===== src/rtl/fifo_pkg.sv =====
// rtl/fifo_pkg.sv - shared FIFO widths, pointer types and pointer-empty compare
package fifo_pkg;

    localparam int FIFO_ALEN = 8;
    localparam int FIFO_DLEN = 8;
    localparam int FIFO_INCR = 1;

    typedef logic [FIFO_ALEN:0]   ptr_t;
    typedef logic [FIFO_ALEN-1:0] addr_t;
    typedef logic [FIFO_DLEN-1:0] data_t;

    // Full-width compare: the extra MSB separates "empty" from "full" at equal addresses.
    function automatic logic ptr_empty(input ptr_t rptr, input ptr_t wptr);
        return (rptr == wptr);
    endfunction

endpackage


===== src/rtl/axis_out_buf.sv =====
// rtl/axis_out_buf.sv - 2-entry AXI-stream output buffer fed by RAM read data
module axis_out_buf #(
    parameter int DLEN = 8
) (
    input  logic            clk,
    input  logic            rstn,
    input  logic            i_wen,
    input  logic [DLEN-1:0] i_wdata,
    input  logic            i_tready,
    output logic            o_tvalid,
    output logic [DLEN-1:0] o_tdata,
    output logic [1:0]      o_cnt
);

    logic [DLEN-1:0] head;
    logic [DLEN-1:0] tail;
    logic [1:0]      cnt;
    logic            pop;

    assign pop      = o_tvalid & i_tready;
    assign o_tvalid = (cnt != 2'd0);
    assign o_tdata  = head;
    assign o_cnt    = cnt;

    // Head only changes when it is empty or being popped, which keeps tdata stable under backpressure.
    always_ff @(posedge clk or negedge rstn) begin
        if (!rstn) begin
            head <= '0;
            tail <= '0;
            cnt  <= 2'd0;
        end else begin
            case ({i_wen, pop})
                2'b10: begin
                    if (cnt == 2'd0) head <= i_wdata;
                    else             tail <= i_wdata;
                end
                2'b01: begin
                    if (cnt == 2'd2) head <= tail;
                end
                2'b11: begin
                    if (cnt == 2'd2) begin
                        head <= tail;
                        tail <= i_wdata;
                    end else begin
                        head <= i_wdata;
                    end
                end
                default: ;
            endcase
            cnt <= cnt + {1'b0, i_wen} - {1'b0, pop};
        end
    end

    always_ff @(posedge clk) begin
        if (rstn) begin
            assert (!(i_wen && !pop && (cnt == 2'd2)));
        end
    end

endmodule


===== src/rtl/rd_ptr_axis.sv =====
// rtl/rd_ptr_axis.sv - FIFO read pointer, empty detect and RAM read issue into an AXI-stream master
module rd_ptr_axis
    import fifo_pkg::*;
#(
    parameter int ALEN = FIFO_ALEN,
    parameter int INCR = FIFO_INCR,
    parameter int DLEN = FIFO_DLEN
) (
    input  logic            clk,
    input  logic            rstn,
    input  logic [ALEN:0]   i_wptr,
    output logic [ALEN:0]   o_rptr,
    output logic            o_rempty,
    output logic [ALEN-1:0] o_raddr,
    output logic            o_ram_ren,
    input  logic [DLEN-1:0] i_ram_rdata,
    output logic            o_tvalid,
    input  logic            i_tready,
    output logic [DLEN-1:0] o_tdata
);

    localparam logic [ALEN:0] INCR_P = (ALEN+1)'(INCR);

    logic [ALEN:0] rptr;
    logic          inflight;
    logic [1:0]    buf_cnt;
    logic [2:0]    occ;
    logic          pop;

    generate
        if (ALEN == FIFO_ALEN) begin : g_pkg_cmp
            assign o_rempty = ptr_empty(rptr, i_wptr);
        end else begin : g_cmp
            assign o_rempty = (rptr == i_wptr);
        end
    endgenerate

    assign pop       = o_tvalid & i_tready;
    assign occ       = {1'b0, buf_cnt} + {2'b0, inflight};
    // A read may be issued into a full buffer only when a pop frees a slot in the same cycle.
    assign o_ram_ren = !o_rempty && ((occ < 3'd2) || pop);
    assign o_rptr    = rptr;
    assign o_raddr   = rptr[ALEN-1:0];

    always_ff @(posedge clk or negedge rstn) begin
        if (!rstn) begin
            rptr     <= '0;
            inflight <= 1'b0;
        end else begin
            inflight <= o_ram_ren;
            if (o_ram_ren) rptr <= rptr + INCR_P;
        end
    end

    axis_out_buf #(
        .DLEN(DLEN)
    ) u_out_buf (
        .clk      (clk),
        .rstn     (rstn),
        .i_wen    (inflight),
        .i_wdata  (i_ram_rdata),
        .i_tready (i_tready),
        .o_tvalid (o_tvalid),
        .o_tdata  (o_tdata),
        .o_cnt    (buf_cnt)
    );

endmodule


===== config.mk =====
export PLATFORM = ihp-sg13g2
export DESIGN_NAME = rd_ptr_axis
export DESIGN_NICKNAME = d
export VERILOG_FILES = /design/src/rtl/fifo_pkg.sv /design/src/rtl/axis_out_buf.sv /design/src/rtl/rd_ptr_axis.sv
export SDC_FILE = /design/constraint.sdc
export NUM_CORES = 1
export LEC_CHECK = 0
export BUFFER_PORTS_ARGS = -buffer_cell sg13g2_buf_2
export CAP_MARGIN = 5
export CELL_PAD_IN_SITES_DETAIL_PLACEMENT = 1
export CELL_PAD_IN_SITES_GLOBAL_PLACEMENT = 2
export CORE_UTILIZATION = 37
export CTS_CLUSTER_DIAMETER = 200
export DETAILED_ROUTE_END_ITERATION = 16
export GPL_TIMING_DRIVEN = 1
export PLACE_DENSITY = 0.86
export SLEW_MARGIN = 20
export SYNTH_ARGS = -nofsm -noshare
export SYNTH_HDL_FRONTEND = slang
export SYNTH_SLANG_ARGS = --single-unit

===== constraint.sdc =====
create_clock -name clk -period 3.18 [get_ports clk]
set_input_delay 0.159 -clock clk [delete_from_list [all_inputs] [get_ports clk]]
set_output_delay 0.159 -clock clk [all_outputs]
set_load 0.02 [all_outputs]

==> results of run 1 <==
## routing by layer
| layer | part of all wire, % | vias to the layer above | routed length [microns] | track usage, % |
|---|---|---|---|---|
| Metal1 | - | 525 | - | - |
| Metal2 | 51 | 441 | 2440 | 11.8 |
| Metal3 | 49 | 2 | 2380 | 8.57 |
| Metal4 | 0.12 | 0 | 6 | 0 |
| Metal5 | 0 | - | 0 | 0 |
## path summary, 6_finish.rpt
kind / from / to / slack [ps] / cells past startpoint
worst max-delay path: o_rptr[0] / o_ram_ren / 1700 / 6
worst min-delay path: i_ram_rdata[4] / u_out_buf.tail[4] / 170 / 2
worst max register to register: u_out_buf.o_cnt[0] / u_out_buf.o_tdata[4] / 1930 / 5
worst min register to register: o_rptr[8] / o_rptr[8] / 310 / 1
max in group asynchronous: rstn / o_rptr[3] / 2670 / 2
min in group asynchronous: rstn / o_rptr[4] / 210 / 1
## logic make-up (layout without fill, tap and decap cells)
kind of cell,after synthesis,count (layout),synth area share [%]
simple gates,28,28,10.1
compound gates,7,7,2.53
xor+xnor,19,19,11.0
mux,24,24,17.4
buf+inv,16,63,4.20
flops,28,28,54.7
## metrics by stage
step | hold WS (ps) | setup slack, ps | area, sq um | std cells
floorplan | 256 | 1800 | 2510 | 122
global placement | 304 | 1950 | 2900 | 164
detailed placement | 307 | 1910 | 2900 | 164
CTS | 164 | 1680 | 2970 | 169
global route | 165 | 1550 | 2970 | 169
finish | 167 | 1700 | 2970 | 169
## cell type report
class / instances / area [sq um] / share of cell area (%)
flip-flops and latches: 28 / 1370 / 46.2
multi-input cells: 78 / 1030 / 34.7
repair buffers: 52 / 463 / 15.6
clock buffers: 5 / 72.6 / 2.44
inverters: 6 / 32.7 / 1.10
## worst register-to-register path, stage delays in order (launching register included)
cell and delay, ps:
dfrbpq_1 250, inv_1 70, nand2_1 70, nand3_1 400
mux2_1 230, mux2_1 110
## state kept, by name (all words and copies together) (netlist names)
signal,count
u_out_buf.o_cnt,2
u_out_buf.tail,8
inflight,1
o_rptr,9
u_out_buf.o_tdata,8
## power by group
| group | total (mW) | switching (mW) | internal [mW] |
|---|---|---|---|
| clock network | 0.127 | 0.0688 | 0.0582 |
| logic | 0.565 | 0.281 | 0.285 |
| registers | 0.823 | 0.101 | 0.723 |
## cells in the final DEF, fill, tap and decap left out, types with 6 or more instances in the layout
master	Yosys	final
buf_2	0	47
dfrbpq_1	28	28
inv_1	6	6
mux2_1	24	24
nand2_1	9	9
xnor2_1	11	11
xor2_1	8	8
==> run summary, run 1 <==
## Timing
• **max-fanout violation count** 0
• **number of endpoints failing setup at the final stage** 0
• **Setup Skew** 2.22 ps
• **Worst Tran Pin Value** 519 ps
• **Highest Clock Rate** 674 MHz
• **final worst-path cycle share** 46.7%
• **final critical delay including setup and external delays** 1480 ps
• **number of endpoints with negative hold slack in the final report** 0
• **remaining max-slew budget at the tightest pin** 79.3%
• **RSZ-0062 raised after global routing** no
• **setup TNS** 0 ps
• **final slew viol count** 0

## Power
• **PwrDens** 511 nW/um^2
• **Power, Total** 1.52 mW
• **leakage power total** 220 nW
• **Peak VDD IR** 1600 uV

## Floorplan
• **Std-Cell Core Area** 6480 sq um
• **starting density of the core** 38.7%
• **Die Footprint** 13800 sq um
• **tap cells** 0
• **number of I/O pins** 48
• **row count** 21
• **horizontal die dimension** 117 microns
• **die boundary height** 117 microns

## Synth
• **cell accounting for the most synthesized area** dfrbpq_1
• **syn nets** 142
• **mean cell area of the mapped netlist** 20.5 sq um
• **count of cell types in the netlist** 16
• **Yosys Warn Count** 1
• **Post-synth top flop** dfrbpq_1
• **top cell types by occurrence after synthesis** 28 x dfrbpq_1, 24 x mux2_1, 11 x xnor2_1, 10 x buf_1, 9 x nand2_1
• **combined area of all synthesized cells** 2510 sq um
• **cells after synthesis** 122
• **most used standard cell by instance count after synthesis** dfrbpq_1
• **register bit total from synthesis** 28
• **proportion of synthesized chip area in sequential cells** 54.7%
• **top area cells in the synthesized netlist** dfrbpq_1 55%, mux2_1 17%, xnor2_1 6.4%, xor2_1 4.6%, buf_1 2.9%
• **top-area cell type share of the netlist area** 54.7%

## Global route
• **antenna violations before repair** 0
• **global router's overall resource usage** 5.00%
• **remaining global-route overflow** 0
• **vias in the first global route** 1127
• **global-route wire length before repair** 7.58 mm
• **maximum number of pins on one net before global-route repair** 9

## Clock tree
• **root buf cell** buf_4
• **latest clock arrival within the worst-skew pair** 190 ps
• **post-CTS repair timing setup buffer count** 0
• **clock slew seen by the registers of the worst setup and hold paths** 50 ps
• **number of H-tree levels** 2
• **TritonCTS clock tree** built
• **CTS Buf Count** 5
• **CTS Sinks** 28
• **number of buffers added to fix hold violations after cts** 0
• **clock buffer depth** 2
• **total of cells resized after clock tree synthesis** 0

## Route
• **via count** 968
• **Iter 0 DRT Violations** 16
• **via/cell ratio** 5.73
• **total wire length** 4.83 mm
• **number of remaining DRC errors** 0
• **First-pass DRT Iterations** 2
• **per-cell routed wire length** 28.6 microns
• **number of nets with antenna violations after routing** 0

## Layout
• **number of diodes added for antenna fixing** 0
• **fill cell count** 446
• **share of layout cells above drive strength 1** 31.4%
• **Layout Area Growth over Synthesis** 18.5%
• **post-layout net count** 191
• **final cell utilization of the core** 45.8%

## Critical path
• **slowest library cell on the worst path** dfrbpq_1
• **cell breakdown of the critical path** xnor2_1, nand4_1, nor4_2, buf_1, nor2_1, buf_2
• **delay contributed by the slowest stage of the critical path** 240 ps
• **data required time at the worst endpoint** 3020 ps
• **arrival time at the worst endpoint** 1330 ps
• **Worst Setup End Kind** primary output
• **Crit Path Max Fanout** 6
• **critical setup path kind** register to primary output
• **buffers plus inverters on the worst setup path** 2
• **startpoint class of the critical path** register
• **cell family with most CP delay** simple AND/OR/NAND/NOR gates

## Run status
• **outcome** completed

## Place
• **quantity of I/O buffers inserted on ports** 47
• **hpwl dp** 3.94 mm
• **placer's final routability congestion estimate** 0.578

## Flow run
• **Max Cap Viol** 0

## Hold path
• **kind of path behind the tightest hold check** input pin to register

No activity file was read; power rests on OpenSTA's default activity.
==> inputs of run 2 (changes only) <==
Settings changed: CORE_UTILIZATION 37 to 34, PLACE_DENSITY 0.86 to 0.8.
Clock period 3.18 ns to 1.4 ns, I/O delays scaled along.
==> run 2 against run 1 <==
Worst setup slack got worse by 1600 ps. Clock skew increased by 2.9 ps. Wire length increased by 7.0%. First-iteration DRC count increased to 3.1 times the previous value. Largest cell class unchanged.
==> run summary, run 2 (same netlist as run 1, synthesis figures left out) <==
## Global route
• **maximum number of pins on one net before global-route repair** 9, unchanged
• **global router's overall resource usage** 4.96%, was 5.00%
• **global-route wire length before repair** 7.90 mm, was 7.58 mm
• **remaining global-route overflow** 0, unchanged
• **vias in the first global route** 1107, was 1127
• **antenna violations before repair** 0, unchanged

## Route
• **via/cell ratio** 5.82, was 5.73
• **number of nets with antenna violations after routing** 0, unchanged
• **routed length on Metal4** 31 microns, was 6 microns
• **number of remaining DRC errors** 0, unchanged
• **First-pass DRT Iterations** 4, was 2
• **total wire length** 5.17 mm, was 4.83 mm
• **DRT Metal2 WL** 2.68 mm, was 2.44 mm
• **per-cell routed wire length** 28.9 microns, was 28.6 microns
• **Iter 0 DRT Violations** 50, was 16
• **Metal3 wire length** 2.46 mm, was 2.38 mm
• **via count** 1042, was 968

## Power
• **PwrDens** 1140 nW/um^2, was 511 nW/um^2
• **Peak VDD IR** 10100 uV, was 1600 uV
• **Power, Total** 3.47 mW, was 1.52 mW
• **leakage power total** 255 nW, was 220 nW

## Clock tree
• **CTS Sinks** 28, unchanged
• **clock slew seen by the registers of the worst setup and hold paths** 50 ps, about the same
• **TritonCTS clock tree** built, unchanged
• **CTS Buf Count** 5, unchanged
• **clock buffer depth** 2, unchanged
• **root buf cell** buf_4, unchanged
• **latest clock arrival within the worst-skew pair** 190 ps, about the same
• **number of H-tree levels** 2, unchanged

## Critical path
• **critical setup path kind** register to primary output, unchanged
• **capture point of the worst reg-to-reg path** u_out_buf.o_tdata[6], was u_out_buf.o_tdata[4]
• **worst setup slack for register-to-register paths** 130 ps, was 1930 ps
• **arrival time at the worst endpoint** 1240 ps, was 1330 ps
• **Worst setup startpoint** o_rptr[0], unchanged
• **startpoint class of the critical path** register, unchanged
• **Crit Path Max Fanout** 6, unchanged
• **Crit Reg-Reg Startpoint** u_out_buf.o_cnt[1], was u_out_buf.o_cnt[0]
• **data required time at the worst endpoint** 1330 ps, was 3020 ps
• **Worst Setup End Kind** primary output, unchanged
• **crit path to** o_ram_ren, unchanged
• **number of cells on the worst reg-to-reg path** 5, unchanged

## Timing
• **Setup Skew** 5.15 ps, was 2.22 ps
• **RSZ-0062 raised after global routing** no, unchanged
• **number of endpoints failing setup at the final stage** 0, unchanged
• **Highest Clock Rate** 766 MHz
• **final critical delay including setup and external delays** 1310 ps
• **final worst-path cycle share** 93.3%
• **max-fanout violation count** 0, unchanged
• **number of endpoints with negative hold slack in the final report** 0, unchanged
• **setup TNS** 0 ps, unchanged
• **WHS** 77.4 ps, was 167 ps
• **final slew viol count** 0, unchanged
• **Worst Tran Pin Value** 471 ps, was 519 ps
• **remaining max-slew budget at the tightest pin** 81.2%, was 79.3%

## Layout
• **area used by multi-input combinational logic** 1030 sq um, unchanged
• **flip-flop count of the largest register, all copies and words added** 9, unchanged
• **fill cell count** 487, was 446
• **number of diodes added for antenna fixing** 0, unchanged
• **post-layout net count** 201, was 191
• **Layout Area Growth over Synthesis** 21.6%, was 18.5%
• **most used cells in the layout excluding fill and tap cells** 48 x buf_2, 26 x dfrbpq_1, 24 x mux2_1, was 47 x buf_2, 28 x dfrbpq_1, 24 x mux2_1
• **final cell utilization of the core** 42.9%, was 45.8%
• **register cell area after layout** 1380 sq um, was 1370 sq um
• **share of layout cells above drive strength 1** 31.3%, was 31.4%
• **most common library cell in the layout ignoring fill and taps** buf_2, unchanged

## Floorplan
• **number of I/O pins** 48, unchanged
• **horizontal die dimension** 121 microns, was 117 microns
• **starting density of the core** 35.3%, was 38.7%
• **Std-Cell Core Area** 7110 sq um, was 6480 sq um
• **Die Footprint** 14600 sq um, was 13800 sq um
• **tap cells** 0, unchanged
• **row count** 22, was 21
• **die boundary height** 121 microns, was 117 microns

## Place
• **placer's final routability congestion estimate** 0.567, was 0.578
• **hpwl dp** 4.13 mm, was 3.94 mm
• **quantity of I/O buffers inserted on ports** 47, unchanged

## Run status
• **outcome** completed, unchanged

## Flow run
• **Max Cap Viol** 0, unchanged

## Hold path
• **start point of the worst hold path** i_ram_rdata[1], was i_ram_rdata[4]
• **kind of path behind the tightest hold check** input pin to register, unchanged

run 2: where the power goes:
group	switching, mW	total, mW	internal [mW]
Combinational	0.655	1.31	0.653
Clock	0.158	0.290	0.132
Sequential	0.223	1.87	1.65
Total	1.04	3.47	2.43
run 2: cell type report:
| type | instances | share of cell area (%) |
|---|---|---|
| clock buffer | 5 | 2.38 |
| inverter | 6 | 1.07 |
| multi-input combinational | 78 | 33.8 |
| sequential | 28 | 45.1 |
| timing repair buffer | 62 | 17.6 |
run 2: critical path, stage by stage (launching register included):
cell	delay, ps
dfrbpq_2	220
xnor2_1	120
nand4_1	160
nor4_2	190
buf_2	160
nor2_1	80
buf_2	110
run 2: metrics by stage:
stage / cell area (sq um) / cells / worst slack [ps]
after floorplan: 2510 / 122 / 23.5
after global routing: 3050 / 179 / 0.907
after detailed placement: 2910 / 166 / 145
after CTS: 2980 / 171 / 31.4
after global placement: 2910 / 166 / 202
final: 3050 / 179 / 93.9
run 2: worst min path at each step:
stage | end | slack [ps] | depth (start not counted)
2_1_floorplan | inflight | 170 | 0
3_3_place_gp | u_out_buf.tail[7] | 280 | 2
3_5_place_dp | u_out_buf.tail[7] | 280 | 2
4_1_cts | u_out_buf.tail[1] | 70 | 2
5_1_grt | u_out_buf.tail[5] | 70 | 2
6_report | u_out_buf.tail[1] | 80 | 2
run 2: routing by layer:
layer	vias up	global-route usage (%)	share of wire, %
Metal3	8	8.32	48
Metal2	483	11.9	52
Metal1	551	-	-
Metal5	-	0	0
Metal4	0	0	0.60
run 2: timing repair:
item,4_1_cts,5_1_grt
setup endpoints to repair,1,1
endpoints found under the hold margin,0,0
gates resized for setup,1,2
setup buffers,0,8
hold buffers,0,0
pin swaps,0,1
